<file path="config.mk">
export PLATFORM = ihp-sg13g2
export DESIGN_NAME = dm_host_ctrl
export DESIGN_NICKNAME = d
export VERILOG_FILES = /design/src/rtl/host_pkg.sv /design/src/rtl/dm_host_ctrl_watchdog_cnt.sv /design/src/rtl/dm_host_ctrl.sv
export SDC_FILE = /design/constraint.sdc
export NUM_CORES = 1
export LEC_CHECK = 0
export BUFFER_PORTS_ARGS = -buffer_cell sg13g2_buf_1
export CORE_MARGIN = 20
export CORE_UTILIZATION = 50
export CTS_CLUSTER_SIZE = 6
export DETAILED_ROUTE_END_ITERATION = 10
export PLACE_DENSITY = 0.77
export SLEW_MARGIN = 25
export SYNTH_ARGS = -nofsm -noshare
export SYNTH_HDL_FRONTEND = slang
export SYNTH_SLANG_ARGS = --single-unit
</file>
<file path="constraint.sdc">
create_clock -name clk -period 2 [get_ports clk]
set_input_delay 0.2 -clock clk [delete_from_list [all_inputs] [get_ports clk]]
set_output_delay 0.2 -clock clk [all_outputs]
set_load 0.02 [all_outputs]
</file>
<file path="src/rtl/host_pkg.sv">
// Shared types and default constants for the data-memory host sequencer.
package host_pkg;

  typedef enum logic [2:0] {
    IDLE = 3'd0,
    WR_A = 3'd1,
    WR_B = 3'd2,
    HOLD = 3'd3,
    RUN  = 3'd4,
    READ = 3'd5,
    CAP  = 3'd6
  } host_state_t;

  localparam int unsigned DEF_OP_A_ADDR = 3;
  localparam int unsigned DEF_OP_B_ADDR = 4;
  localparam int unsigned DEF_RSLT_ADDR = 5;
  localparam int unsigned DEF_RST_CYC   = 2;
  localparam int unsigned DEF_TIMEOUT   = 2000;

endpackage

</file>
<file path="src/rtl/dm_host_ctrl_watchdog_cnt.sv">
// Saturating up-counter with synchronous clear/enable and a terminal-count flag.
module watchdog_cnt #(
  parameter int unsigned WIDTH = 8,
  parameter int unsigned TERM  = 255
) (
  input  logic clk_i,
  input  logic rst_ni,
  input  logic clr_i,
  input  logic en_i,
  output logic tc_o
);

  logic [WIDTH-1:0] cnt_q, cnt_d;

  assign tc_o = (cnt_q == WIDTH'(TERM));

  always_comb begin
    cnt_d = cnt_q;
    if (clr_i) begin
      cnt_d = '0;
    end else if (en_i && !tc_o) begin
      cnt_d = cnt_q + WIDTH'(1);
    end
  end

  always_ff @(posedge clk_i or negedge rst_ni) begin
    if (!rst_ni) begin
      cnt_q <= '0;
    end else begin
      cnt_q <= cnt_d;
    end
  end

endmodule

</file>
<file path="src/rtl/dm_host_ctrl.sv">
// Host sequencer: loads two operands into data memory, runs the CPU out of reset,
// waits for done under a watchdog and returns the result word with a valid pulse.
module dm_host_ctrl
  import host_pkg::*;
#(
  parameter int unsigned AW        = 8,
  parameter int unsigned DW        = 8,
  parameter int unsigned OP_A_ADDR = DEF_OP_A_ADDR,
  parameter int unsigned OP_B_ADDR = DEF_OP_B_ADDR,
  parameter int unsigned RSLT_ADDR = DEF_RSLT_ADDR,
  parameter int unsigned RST_CYC   = DEF_RST_CYC,
  parameter int unsigned TIMEOUT   = DEF_TIMEOUT
) (
  input  logic          clk,
  input  logic          reset,
  input  logic          start,
  input  logic [DW-1:0] op_a,
  input  logic [DW-1:0] op_b,
  output logic          busy,
  output logic          cpu_reset,
  input  logic          cpu_done,
  output logic [AW-1:0] dm_addr,
  output logic          dm_wr_en,
  output logic [DW-1:0] dm_wr_data,
  input  logic [DW-1:0] dm_rd_data,
  output logic [DW-1:0] rslt,
  output logic          rslt_valid,
  output logic          timeout_err
);

  localparam int unsigned HOLD_W = $clog2(RST_CYC + 1);
  localparam int unsigned RUN_W  = $clog2(TIMEOUT + 1);

  host_state_t   state_q, state_d;
  logic [DW-1:0] op_b_q;
  logic          busy_q, cpu_reset_q, dm_wr_en_q, rslt_valid_q, timeout_err_q;
  logic [AW-1:0] dm_addr_q;
  logic [DW-1:0] dm_wr_data_q, rslt_q;

  logic accept, timeout_hit;
  logic hold_tc, run_tc;

  watchdog_cnt #(
    .WIDTH (HOLD_W),
    .TERM  (RST_CYC - 1)
  ) u_hold_cnt (
    .clk_i  (clk),
    .rst_ni (reset),
    .clr_i  (state_q != HOLD),
    .en_i   (state_q == HOLD),
    .tc_o   (hold_tc)
  );

  watchdog_cnt #(
    .WIDTH (RUN_W),
    .TERM  (TIMEOUT - 1)
  ) u_run_cnt (
    .clk_i  (clk),
    .rst_ni (reset),
    .clr_i  (state_q != RUN),
    .en_i   (state_q == RUN),
    .tc_o   (run_tc)
  );

  always_comb begin
    state_d     = state_q;
    accept      = 1'b0;
    timeout_hit = 1'b0;
    case (state_q)
      IDLE: begin
        if (start) begin
          accept  = 1'b1;
          state_d = WR_A;
        end
      end
      WR_A: state_d = WR_B;
      WR_B: state_d = HOLD;
      HOLD: if (hold_tc) state_d = RUN;
      RUN: begin
        // done takes priority over a watchdog expiry in the same cycle
        if (cpu_done) begin
          state_d = READ;
        end else if (run_tc) begin
          timeout_hit = 1'b1;
          state_d     = IDLE;
        end
      end
      READ:    state_d = CAP;
      CAP:     state_d = IDLE;
      default: state_d = IDLE;
    endcase
  end

  // Outputs are registered from the next state so they line up with the state they describe.
  always_ff @(posedge clk or negedge reset) begin
    if (!reset) begin
      state_q       <= IDLE;
      op_b_q        <= '0;
      busy_q        <= 1'b0;
      cpu_reset_q   <= 1'b1;
      dm_wr_en_q    <= 1'b0;
      dm_addr_q     <= '0;
      dm_wr_data_q  <= '0;
      rslt_q        <= '0;
      rslt_valid_q  <= 1'b0;
      timeout_err_q <= 1'b0;
    end else begin
      state_q      <= state_d;
      busy_q       <= (state_d != IDLE);
      cpu_reset_q  <= !((state_d == RUN) || (state_d == READ) || (state_d == CAP));
      dm_wr_en_q   <= (state_d == WR_A) || (state_d == WR_B);
      rslt_valid_q <= (state_d == CAP);

      if (accept) begin
        op_b_q        <= op_b;
        timeout_err_q <= 1'b0;
      end else if (timeout_hit) begin
        timeout_err_q <= 1'b1;
      end

      case (state_d)
        WR_A: begin
          dm_addr_q    <= AW'(OP_A_ADDR);
          dm_wr_data_q <= op_a;
        end
        WR_B: begin
          dm_addr_q    <= AW'(OP_B_ADDR);
          dm_wr_data_q <= op_b_q;
        end
        READ:    dm_addr_q <= AW'(RSLT_ADDR);
        default: dm_addr_q <= '0;
      endcase

      if (state_d == CAP) begin
        rslt_q <= dm_rd_data;
      end
    end
  end

  assign busy        = busy_q;
  assign cpu_reset   = cpu_reset_q;
  assign dm_addr     = dm_addr_q;
  assign dm_wr_en    = dm_wr_en_q;
  assign dm_wr_data  = dm_wr_data_q;
  assign rslt        = rslt_q;
  assign rslt_valid  = rslt_valid_q;
  assign timeout_err = timeout_err_q;

endmodule

</file>
<file path="ihp-sg13g2_excerpts/config.mk">
# Excerpt of ihp-sg13g2/config.mk
# The design's config.mk overrides what is set with ?=.
export DONT_USE_CELLS += \
sg13g2_lgcp_1 \
sg13g2_sighold \
sg13g2_slgcp_1 \
sg13g2_dfrbp_2
export IO_PLACER_V ?= Metal2
export IO_PLACER_H ?= Metal3
export MIN_ROUTING_LAYER    ?= Metal2
export MAX_ROUTING_LAYER    ?= Metal5
</file>
<file path="ihp-sg13g2_excerpts/tech.lef">
# Excerpt of ihp-sg13g2/lef/sg13g2_tech.lef
LAYER Metal2
  TYPE ROUTING ;
  DIRECTION VERTICAL ;
  PITCH 0.48 ;
  WIDTH 0.20 ;
END Metal2
LAYER Metal3
  TYPE ROUTING ;
  DIRECTION HORIZONTAL ;
  PITCH 0.42 ;
  WIDTH 0.20 ;
END Metal3
LAYER Metal4
  TYPE ROUTING ;
  DIRECTION VERTICAL ;
  PITCH 0.48 ;
  WIDTH 0.20 ;
END Metal4
LAYER Metal5
  TYPE ROUTING ;
  DIRECTION HORIZONTAL ;
  PITCH 0.42 ;
  WIDTH 0.20 ;
END Metal5
# Excerpt of ihp-sg13g2/lef/sg13g2_stdcell.lef
SITE CoreSite
  CLASS CORE ;
  SIZE 0.48 BY 3.78 ;
END CoreSite
</file>
<file path="ihp-sg13g2_excerpts/setRC.tcl">
# Excerpt of ihp-sg13g2/setRC.tcl
# Resistance in kohm and capacitance in pF, per um of wire. Final timing uses extracted values instead.
set_layer_rc -layer Metal2 -resistance 2.53519E-03 -capacitance 1.69121E-04
set_layer_rc -layer Metal3 -resistance 1.54329E-03 -capacitance 1.82832E-04
set_layer_rc -layer Metal4 -resistance 6.31424E-04 -capacitance 1.66454E-04
set_layer_rc -layer Metal5 -resistance 6.84051E-04 -capacitance 8.57431E-05
set_wire_rc -signal -resistance 2.07259E-03 -capacitance 1.73072E-04
set_wire_rc -clock -resistance 2.48603E-03 -capacitance 1.44812E-04
</file>
<file path="ihp-sg13g2_excerpts/cells.lib">
/* Parts of the Liberty data used for synthesis and timing (excerpt, values as in the source).
   Cells: for some kinds of gate, the type with the most total area after synthesis. It also covers
   part of the worst setup path after synthesis. Some of that path's arcs have their delay table,
   with only the index points near the path's slews and loads. Of an arc's conditions, only those
   that set its delay on the path are kept. Further tables are examples, with their first few index
   points only. Everything else is left out. */
/* ihp-sg13g2/lib/sg13g2_stdcell_typ_1p20V_25C.lib */
library (sg13g2_stdcell_typ_1p20V_25C) {
  delay_model : table_lookup;
  capacitive_load_unit (1,pf);
  leakage_power_unit : "1pW";
  time_unit : "1ns";
  voltage_unit : "1V";
  nom_temperature : 25;
  nom_voltage : 1.2;
  operating_conditions (sg13g2_stdcell_typ_1p20V_25C) {
    process : 1;
    temperature : 25;
    voltage : 1.2;
  }
  power_lut_template (POWER_7x7ds1) {
    variable_1 : input_transition_time;
    variable_2 : total_output_net_capacitance;
  }
  lu_table_template (TIMING_DELAY_7x7ds1) {
    variable_1 : input_net_transition;
    variable_2 : total_output_net_capacitance;
  }
  power_lut_template (passive_POWER_7x1ds1) {
    variable_1 : input_transition_time;
  }
  cell (sg13g2_a22oi_1) {
    area : 10.8486;
    cell_leakage_power : 138.865;
    pin (Y) {
      direction : "output";
      function : "!((A1*A2)+(B1*B2))";
    }
    pin (A1) {
      direction : "input";
      capacitance : 0.00310361;
    }
    pin (A2) {
      direction : "input";
      capacitance : 0.00309569;
    }
    pin (B1) {
      direction : "input";
      capacitance : 0.00303787;
    }
    pin (B2) {
      direction : "input";
      capacitance : 0.00301539;
    }
  }
  cell (sg13g2_and4_1) {
    area : 14.5152;
    pin (X) {
      direction : "output";
      function : "(A*B*C*D)";
      timing () {
        related_pin : "B";
        timing_sense : positive_unate;
        timing_type : combinational;
        cell_rise (TIMING_DELAY_7x7ds1) {
          index_1 ("0.0186, 0.0966, 0.174");
          index_2 ("0.001, 0.0234");
          values ( \
            "0.127583, 0.210797", \
            "0.157046, 0.240545", \
            "0.18056, 0.26552" \
          );
        }
      }
    }
    pin (A) {
      direction : "input";
      capacitance : 0.00236977;
    }
    pin (B) {
      direction : "input";
      capacitance : 0.00249579;
    }
    pin (C) {
      direction : "input";
      capacitance : 0.00249119;
    }
    pin (D) {
      direction : "input";
      capacitance : 0.00249915;
    }
  }
  cell (sg13g2_dfrbpq_1) {
    area : 48.9888;
    cell_leakage_power : 510.516;
    pin (Q) {
      direction : "output";
      function : "IQ";
      timing () {
        related_pin : "CLK";
        timing_sense : non_unate;
        timing_type : rising_edge;
        cell_rise (TIMING_DELAY_7x7ds1) {
          index_1 ("0.0186, 0.0966");
          index_2 ("0.001, 0.0234");
          values ( \
            "0.156312, 0.221556", \
            "0.193883, 0.259702" \
          );
        }
      }
    }
    pin (CLK) {
      direction : "input";
      capacitance : 0.00276968;
      internal_power () {
        rise_power (passive_POWER_7x1ds1) {
          index_1 ("0.0186, 0.0966, 0.174");
          values ( \
            "0.0110468, 0.0106605, 0.0106869" \
          );
        }
      }
    }
    pin (D) {
      direction : "input";
      capacitance : 0.00141962;
    }
    pin (RESET_B) {
      direction : "input";
      capacitance : 0.00508666;
    }
    ff (IQ,IQN) {
      clear : "RESET_B'";
      clocked_on : "CLK";
      next_state : "D";
    }
  }
  cell (sg13g2_mux2_1) {
    area : 18.144;
    cell_leakage_power : 246.339;
    pin (X) {
      direction : "output";
      function : "(!S*A0)+(S*A1)";
      internal_power () {
        related_pin : "S";
        rise_power (POWER_7x7ds1) {
          index_1 ("0.0186, 0.0966");
          index_2 ("0.001, 0.0234");
          values ( \
            "0.00907677, 0.00945737", \
            "0.00898543, 0.00934673" \
          );
        }
      }
    }
    pin (A0) {
      direction : "input";
      capacitance : 0.00278055;
    }
    pin (A1) {
      direction : "input";
      capacitance : 0.00288461;
    }
    pin (S) {
      direction : "input";
      capacitance : 0.00505031;
    }
  }
  cell (sg13g2_nand4_1) {
    area : 10.8864;
    pin (Y) {
      direction : "output";
      function : "!(A*B*C*D)";
      timing () {
        related_pin : "B";
        timing_sense : negative_unate;
        timing_type : combinational;
        cell_fall (TIMING_DELAY_7x7ds1) {
          index_1 ("0.0186, 0.0966, 0.174");
          index_2 ("0.001, 0.0234");
          values ( \
            "0.0712232, 0.249198", \
            "0.0971045, 0.281225", \
            "0.115536, 0.311595" \
          );
        }
      }
    }
    pin (A) {
      direction : "input";
      capacitance : 0.00287103;
    }
    pin (B) {
      direction : "input";
      capacitance : 0.00301034;
    }
    pin (C) {
      direction : "input";
      capacitance : 0.00302907;
    }
    pin (D) {
      direction : "input";
      capacitance : 0.00299934;
    }
  }
  cell (sg13g2_o21ai_1) {
    area : 9.072;
    cell_leakage_power : 126.64;
    pin (Y) {
      direction : "output";
      function : "!((A1+A2)*B1)";
      timing () {
        related_pin : "B1";
        timing_sense : negative_unate;
        timing_type : combinational;
        when : "(!A1 * A2)";
        cell_rise (TIMING_DELAY_7x7ds1) {
          index_1 ("0.0186, 0.0966");
          index_2 ("0.001, 0.0234");
          values ( \
            "0.0262113, 0.103863", \
            "0.049992, 0.147256" \
          );
        }
      }
    }
    pin (A1) {
      direction : "input";
      capacitance : 0.00337155;
    }
    pin (A2) {
      direction : "input";
      capacitance : 0.0033406;
    }
    pin (B1) {
      direction : "input";
      capacitance : 0.00320963;
    }
  }
  cell (sg13g2_or3_2) {
    area : 14.5152;
    pin (X) {
      direction : "output";
      function : "(A+B+C)";
      timing () {
        related_pin : "C";
        timing_sense : positive_unate;
        timing_type : combinational;
        cell_fall (TIMING_DELAY_7x7ds1) {
          index_1 ("0.174, 0.3294");
          index_2 ("0.001, 0.0468");
          values ( \
            "0.204113, 0.29589", \
            "0.248011, 0.342316" \
          );
        }
      }
    }
    pin (A) {
      direction : "input";
      capacitance : 0.00258569;
    }
    pin (B) {
      direction : "input";
      capacitance : 0.00252154;
    }
    pin (C) {
      direction : "input";
      capacitance : 0.00239671;
    }
  }
}
</file>
# --- Word level (Yosys, flattened, before mapping) ---
# Cells that the tools add are included.
op_classes:
  shifts: 0
  bitwise_logic: 0
  div_mod_pow: 0
  magnitude_cmp: 0
  multipliers: 0
  n_addsub: 2
  n_mux: 18
  eq_ne: 14
  reduce_logical: 14
ops:
  columns: ["operator", "count"]
  rows:
  - ["two-way mux 11 bit", 2]
  - ["case mux 3 bit (6 select lines)", 1]
  - ["case mux 8 bit (2 select lines)", 1]
  - ["equality test 3 bit, second input constant", 5]
  - ["two-way mux 3 bit", 4]
  - ["adder 11 x 1 -> 11 bit, second input constant", 1]
  - ["equality test 11 bit, second input constant", 1]
  - ["equality test 3 x 2 -> 1 bit, second input constant", 3]
  - ["case mux 3 bit (3 select lines)", 1]
  - ["nonzero test 2 bit", 4]
  - ["two-way mux 1 bit", 7]
  - ["equality test 3 x 1 -> 1 bit, second input constant", 2]
  - ["two-way mux 2 bit", 2]
  - ["zero test 1 bit", 3]
  - ["zero test 3 bit", 1]
  - ["logical OR 1 bit", 3]
  - ["inequality test 3 x 2 -> 1 bit, second input constant", 1]
  - ["inequality test 3 bit, second input constant", 1]
  - ["nonzero test 3 bit", 1]
  - ["adder 2 x 1 -> 2 bit, second input constant", 1]
  - ["equality test 2 x 1 -> 1 bit, second input constant", 1]
  - ["logical AND 1 bit", 2]
totals:
  romBits: 0
  memories: 0
  mem_bits_rw: 0
  latchBits: 0
  register_bits: 53
  inputBits: 28

# --- Longest topological paths before layout ---
logic_depth:
  ltp_word: 8
  mapped_depth: 7

# --- By module ---
# A second synthesis with hierarchy kept.
hier_totals:
  cells_unflattened: 188
  area_unflattened_um2: 3813.5
modules_own_cells:
  columns: ["mod", "seq_area_each_um2", "cells_each", "instances", "area_per_inst_um2"]
  rows:
  - ["dm_host_ctrl", 1714.6, 121, 1, 2637.8]
  - ["watchdog_cnt (u_run_cnt)", 538.9, 59, 1, 1014.2]
  - ["watchdog_cnt (u_hold_cnt)", 98.0, 8, 1, 161.5]

# --- Least setup slack after synthesis ---
# OpenSTA, ideal clock, no wires.
synth_path:
  path_type: "register -> register"
  start: "register u_run_cnt.cnt_q[1]"
  end: "register timeout_err_q, in the netlist timeout_err"
  n_path_buf: 0
  arrival_time_ns: 0.797
  required_ns: 1.873
  path_stages_with_launch: 5
  path_slack_ns: 1.076
  synth_period_minus_slack_ns: 0.924
  path_cell_list: "dfrbpq_1 -> and4_1 -> nand4_1 -> or3_2 -> o21ai_1"
synth_between:
  elab_chain_len: 5
synth_lines:
  columns: ["item", "line_no", "rtl"]
  rows:
  - ["start, declared", "dm_host_ctrl_watchdog_cnt.sv:13", "logic [WIDTH-1:0] cnt_q, cnt_d;"]
  - ["start signal, assigned", "dm_host_ctrl_watchdog_cnt.sv:30", "cnt_q <= cnt_d;"]
  - ["equality test 11 bit", "dm_host_ctrl_watchdog_cnt.sv:15", "assign tc_o = (cnt_q == WIDTH'(TERM));"]
  - ["two-way mux 1 bit", "dm_host_ctrl.sv:83", "end else if (run_tc) begin"]
  - ["two-way mux 1 bit", "dm_host_ctrl.sv:81", "if (cpu_done) begin"]
  - ["two-way mux 1 bit", "dm_host_ctrl.sv:69", "case (state_q)"]
  - ["nonzero test 2 bit (no line)", null, null]
  - ["end signal, assigned", "dm_host_ctrl.sv:106", "timeout_err_q <= 1'b0;"]
  - ["end signal, assigned", "dm_host_ctrl.sv:116", "timeout_err_q <= 1'b0;"]
  - ["end signal, assigned", "dm_host_ctrl.sv:118", "timeout_err_q <= 1'b1;"]
  - ["end, declared", "dm_host_ctrl.sv:36", "logic busy_q, cpu_reset_q, dm_wr_en_q, rslt_valid_q, timeout_err_q;"]
# No other way between the ends.
# A chain may end at the register's enable or synchronous reset.

# --- Worst setup path in the final report ---
layout_path:
  start: "register state_q[0]"
  end: "register op_b_q[3]"
layout_between:
  elab_chain_len: 2
layout_lines:
  columns: ["item", "line_no", "rtl"]
  rows:
  - ["start, declared", "dm_host_ctrl.sv:34", "host_state_t state_q, state_d;"]
  - ["start signal, assigned", "dm_host_ctrl.sv:108", "state_q <= state_d;"]
  - ["zero test 3 bit", "dm_host_ctrl.sv:69", null]
  - ["two-way mux 1 bit", "dm_host_ctrl.sv:69", null]
  - ["end signal, assigned", "dm_host_ctrl.sv:115", "op_b_q <= op_b;"]
  - ["end, declared", "dm_host_ctrl.sv:35", "logic [DW-1:0] op_b_q;"]
# No other way between the ends.

# --- Cells and area after synthesis, for the excerpt's cell types ---
synth_cell_usage:
  columns: ["cell_type", "count", "area_um2"]
  rows:
  - ["dfrbpq_1", 48, 2351.5]
  - ["mux2_1", 16, 290.3]
  - ["o21ai_1", 12, 108.9]
  - ["a22oi_1", 9, 97.6]
  - ["and4_1", 2, 29.0]
  - ["or3_2", 1, 14.5]
  - ["nand4_1", 1, 10.9]
  - ["other types (22)", 93, 867.3]
  - ["total", 182, 3770.0]

# --- Cell delays on the worst setup path before layout ---
# OpenSTA, ideal clock, no wires.
synth_path_start:
  path_type: "register -> register"
  launch_clk_at_ns: 0.0000
synth_path_arcs:
  columns: ["cell_type", "arc", "edge_in_out", "input_transition_ns", "fanout", "output_load_pF", "cell_delay_ns", "out_arrival_ns"]
  rows:
  - ["dfrbpq_1", "CLK->Q", "rise->rise", 0.0000, 6, 0.0168, 0.1934, 0.1934]
  - ["and4_1", "B->X", "rise->rise", 0.0780, 2, 0.0062, 0.1694, 0.3628]
  - ["nand4_1", "B->Y", "rise->fall", 0.0516, 5, 0.0139, 0.1864, 0.5492]
  - ["or3_2", "C->X", "fall->fall", 0.1878, 1, 0.0031, 0.2123, 0.7615]
  - ["o21ai_1", "B1->Y", "fall->rise", 0.0441, 1, 0.0014, 0.0355, 0.7970]
synth_path_end:
  arrival_time_ns: 0.7970
  required_ns: 1.8735
  path_slack_ns: 1.0765

==> impl_metrics.ini <==
[global_routing]
grt_overflow = 0
grt_max_degree = 9
grt_util_all_layers_pct = 5.63
antenna_found_initial = 0
grt_pass1_wl_um = 9710
grt_pass1_vias = 1519

[yosys]
ys_types = 29
ys_warn_count = 1
synth_compound_area_share_pct = 7.74
synth_top_area_cell = dfrbpq_1
ys_ff_latch = 48
synth_common_cells = dfrbpq_1, inv_1, mux2_1, o21ai_1, nor2_1
synthSimpleGateAreaFrac_pct = 13.4
synth-xor-area-share_pct = 2.31
synth.cell_area_mm2 = 0.00377
ys.flop_type = dfrbpq_1
synth_comb_area_leader = simple AND/OR/NAND/NOR gates
synth_cells = 182
synth_most_common_cell = dfrbpq_1
synth_mux_area_share_pct = 7.70
synth.avg_cell_area_um2 = 20.7
ys_top_cells_by_area = dfrbpq_1, mux2_1, o21ai_1
yosysSeqAreaShare_pct = 62.4
synth.top_cell.area_share_pct = 62.4

[status]
status = finished, final reports clean

[placed_design]
dpl.hpwl_um = 4900
globalplace.congestion = 0.490
io_buffers = 51

[power]
p_sw_share_pct = 23.1
power_leakage_nw = 207
power_frac_comb_pct = 22.1
powerDensity_mw_per_mm2 = 660
power_frac_clock_pct = 12.8
switchingPower_uw = 652
cellInternalPower_mw = 2.16
peakVddDrop_mv = 3.98
p_seq_share_pct = 65.1

[floorplanning]
dieArea_mm2 = 0.0161
nWellTaps = 0
coreArea_mm2 = 0.00719
start_util_pct = 52.5
fp.dieW_um = 127
rows = 22
pin_count = 57
die_h_um = 127

[cells_and_area]
finalNetCount = 280
area_growth_pct = 13.1
seq_area_mm2 = 0.00235
multiInputGateArea_mm2 = 0.00117
drive_gt1_share_pct = 4.80
diodes = 0
num-fill-cells = 349
finish.utilization_pct = 59.4

[setup_path]
cp_slowest_cell = dfrbpq_1
critical_path.top_delay_family = simple AND/OR/NAND/NOR gates
cp-end-kind = flop
critical_path_buf_inv_count = 1
path_cells = nor2_2 > and3_1 > buf_1 > mux2_1
cp.required_ns = 2.11
critPathMaxStageDelay_ns = 0.23
critical_path_class = reg2reg
critPathMaxFanout = 8
cp.arrival_ns = 1.23
cp-start-kind = flop

[timing]
clock_skew_ns = 0.00256
fin_crit_sh_pct = 56.0
period_minus_slack_ns = 1.12
tns_ns = 0
rsz0062_at_grt = no
slew_violations = 0
drv_fanout = 0
relSlewSlack_pct = 90.8
setup_viol = 0
worstMarginPinSlew_ns = 0.230
hold_violations = 0
timing.fmax_ghz = 0.893

[detailed_routing]
drt-vias-per-instance = 5.64
wl_metal4_um = 52
first_pass_iters = 4
wl_per_cell_um = 24.7
route.detailed.drc = 0
ant_nets = 0
num_vias = 1409
drt_wl_total_um = 6170
drt_iter0_drc = 67
wl_metal2_um = 3150
wl_metal3_um = 2970

[clocking]
cts_buffer_depth = 2
cts_resized = 0
clkTransAtPathRegs_ns = 0.05
cts.sinks = 48
cts_tree = done
cts_made_buffers = 9
cts_root_buf = buf_4
cts_hold_buf = 0
cts_setup_buffers = 0
clk_latency_ns = 0.23
cts.htree.levels = 3

[min_path]
hold_path_class = in2reg

[job]
maxCapViolations = 0
[power groups by stage]
stage	sequential, mW	combinational (mW)	clock (mW)
3_3_place_gp	1.84	0.619	0
4_1_cts	1.84	0.638	0.370
6_report	1.83	0.624	0.361
3_5_place_dp	1.85	0.633	0
2_1_floorplan	1.94	0.355	0
5_1_grt	1.86	0.696	0.398
[per-layer routing]
metal | vias to the layer above | share of wire [%] | GRT usage [%]
Metal4 | 0 | 0.84 | 0
Metal2 | 608 | 51 | 13.8
Metal3 | 16 | 48 | 9.26
Metal1 | 785 | - | -
Metal5 | - | 0 | 0
[worst paths after layout]
path	startpoint	end	slack, ns	depth (start not counted)
setup / recovery	state_q[0]	op_b_q[3]	0.88	4
hold / removal	dm_rd_data[1]	rslt[1]	0.15	2
setup reg to reg	state_q[0]	op_b_q[3]	0.88	4
hold reg to reg	u_hold_cnt.cnt_q[0]	u_hold_cnt.cnt_q[1]	0.28	1
max in group asynchronous	reset	dm_wr_data[3]	1.20	3
min in group asynchronous	reset	dm_addr[0]	0.30	1
[worst reg2reg max path, delay by kind of cell (launching register included)]
family                 cells  stage delay [ns]
multiplexers               1             0.21
buffers and inverters      1             0.23
flip-flops                 1             0.23
AND/OR/NAND/NOR            2             0.34
[per-stage QoR]
step	instance area (µm²)	total power, mW	setup slack [ns]	hold slack [ns]	instances
finish	4270	2.82	0.880	0.154	250
global route	4270	2.95	0.787	0.142	250
CTS	4270	2.84	0.863	0.148	250
detailed placement	4140	2.49	0.873	0.265	241
global placement	4140	2.46	0.936	0.259	241
floorplan	3800	2.30	1.08	0.250	186
[layout by cell type, fill, tap and decap left out, drive strengths merged]
cell type  netlist  routed
tielo            1       5
nand3            7       7
a21oi            8       8
nand3b           1       1
or2              3       3
nor2            13      13
nor4             2       2
a22oi            9       9
and3             4       4
nand2            6       6
nand2b           3       3
mux2            16      16
buf             12      76
and2             2       2
o21ai           12      12
nand4            1       1
xnor2            4       4
a21o             1       1
xor2             2       2
nor2b            1       1
dfrbpq          48      48
or3              4       4
nor3             4       4
and4             2       2
inv             16      16
[cells by family (layout without fill, tap and decap cells)]
| logic type | Yosys count | after routing |
|---|---|---|
| simple gates | 53 | 53 |
| flops | 48 | 48 |
| compound gates | 30 | 30 |
| buf+inv | 28 | 92 |
| mux | 16 | 16 |
| xor+xnor | 6 | 6 |
| other cells | 1 | 5 |
[cell type report]
class | instances | share of cell area [%]
inverter | 16 | 2.04
multi-input combinational | 105 | 27.5
tie | 5 | 0.851
timing repair buffer | 67 | 11.4
clock buffer | 9 | 3.06
sequential | 48 | 55.1
[registers in the layout, indices dropped and copies added, names as in the netlist]
| name | flops |
|---|---|
| busy | 1 |
| cpu_reset | 1 |
| dm_addr | 3 |
| dm_wr_data | 8 |
| dm_wr_en | 1 |
| op_b_q | 8 |
| rslt | 8 |
| rslt_valid | 1 |
| state_q | 3 |
| timeout_err | 1 |
| u_hold_cnt.cnt_q | 2 |
| u_run_cnt.cnt_q | 11 |
No activity file was read; power rests on OpenSTA's default activity.
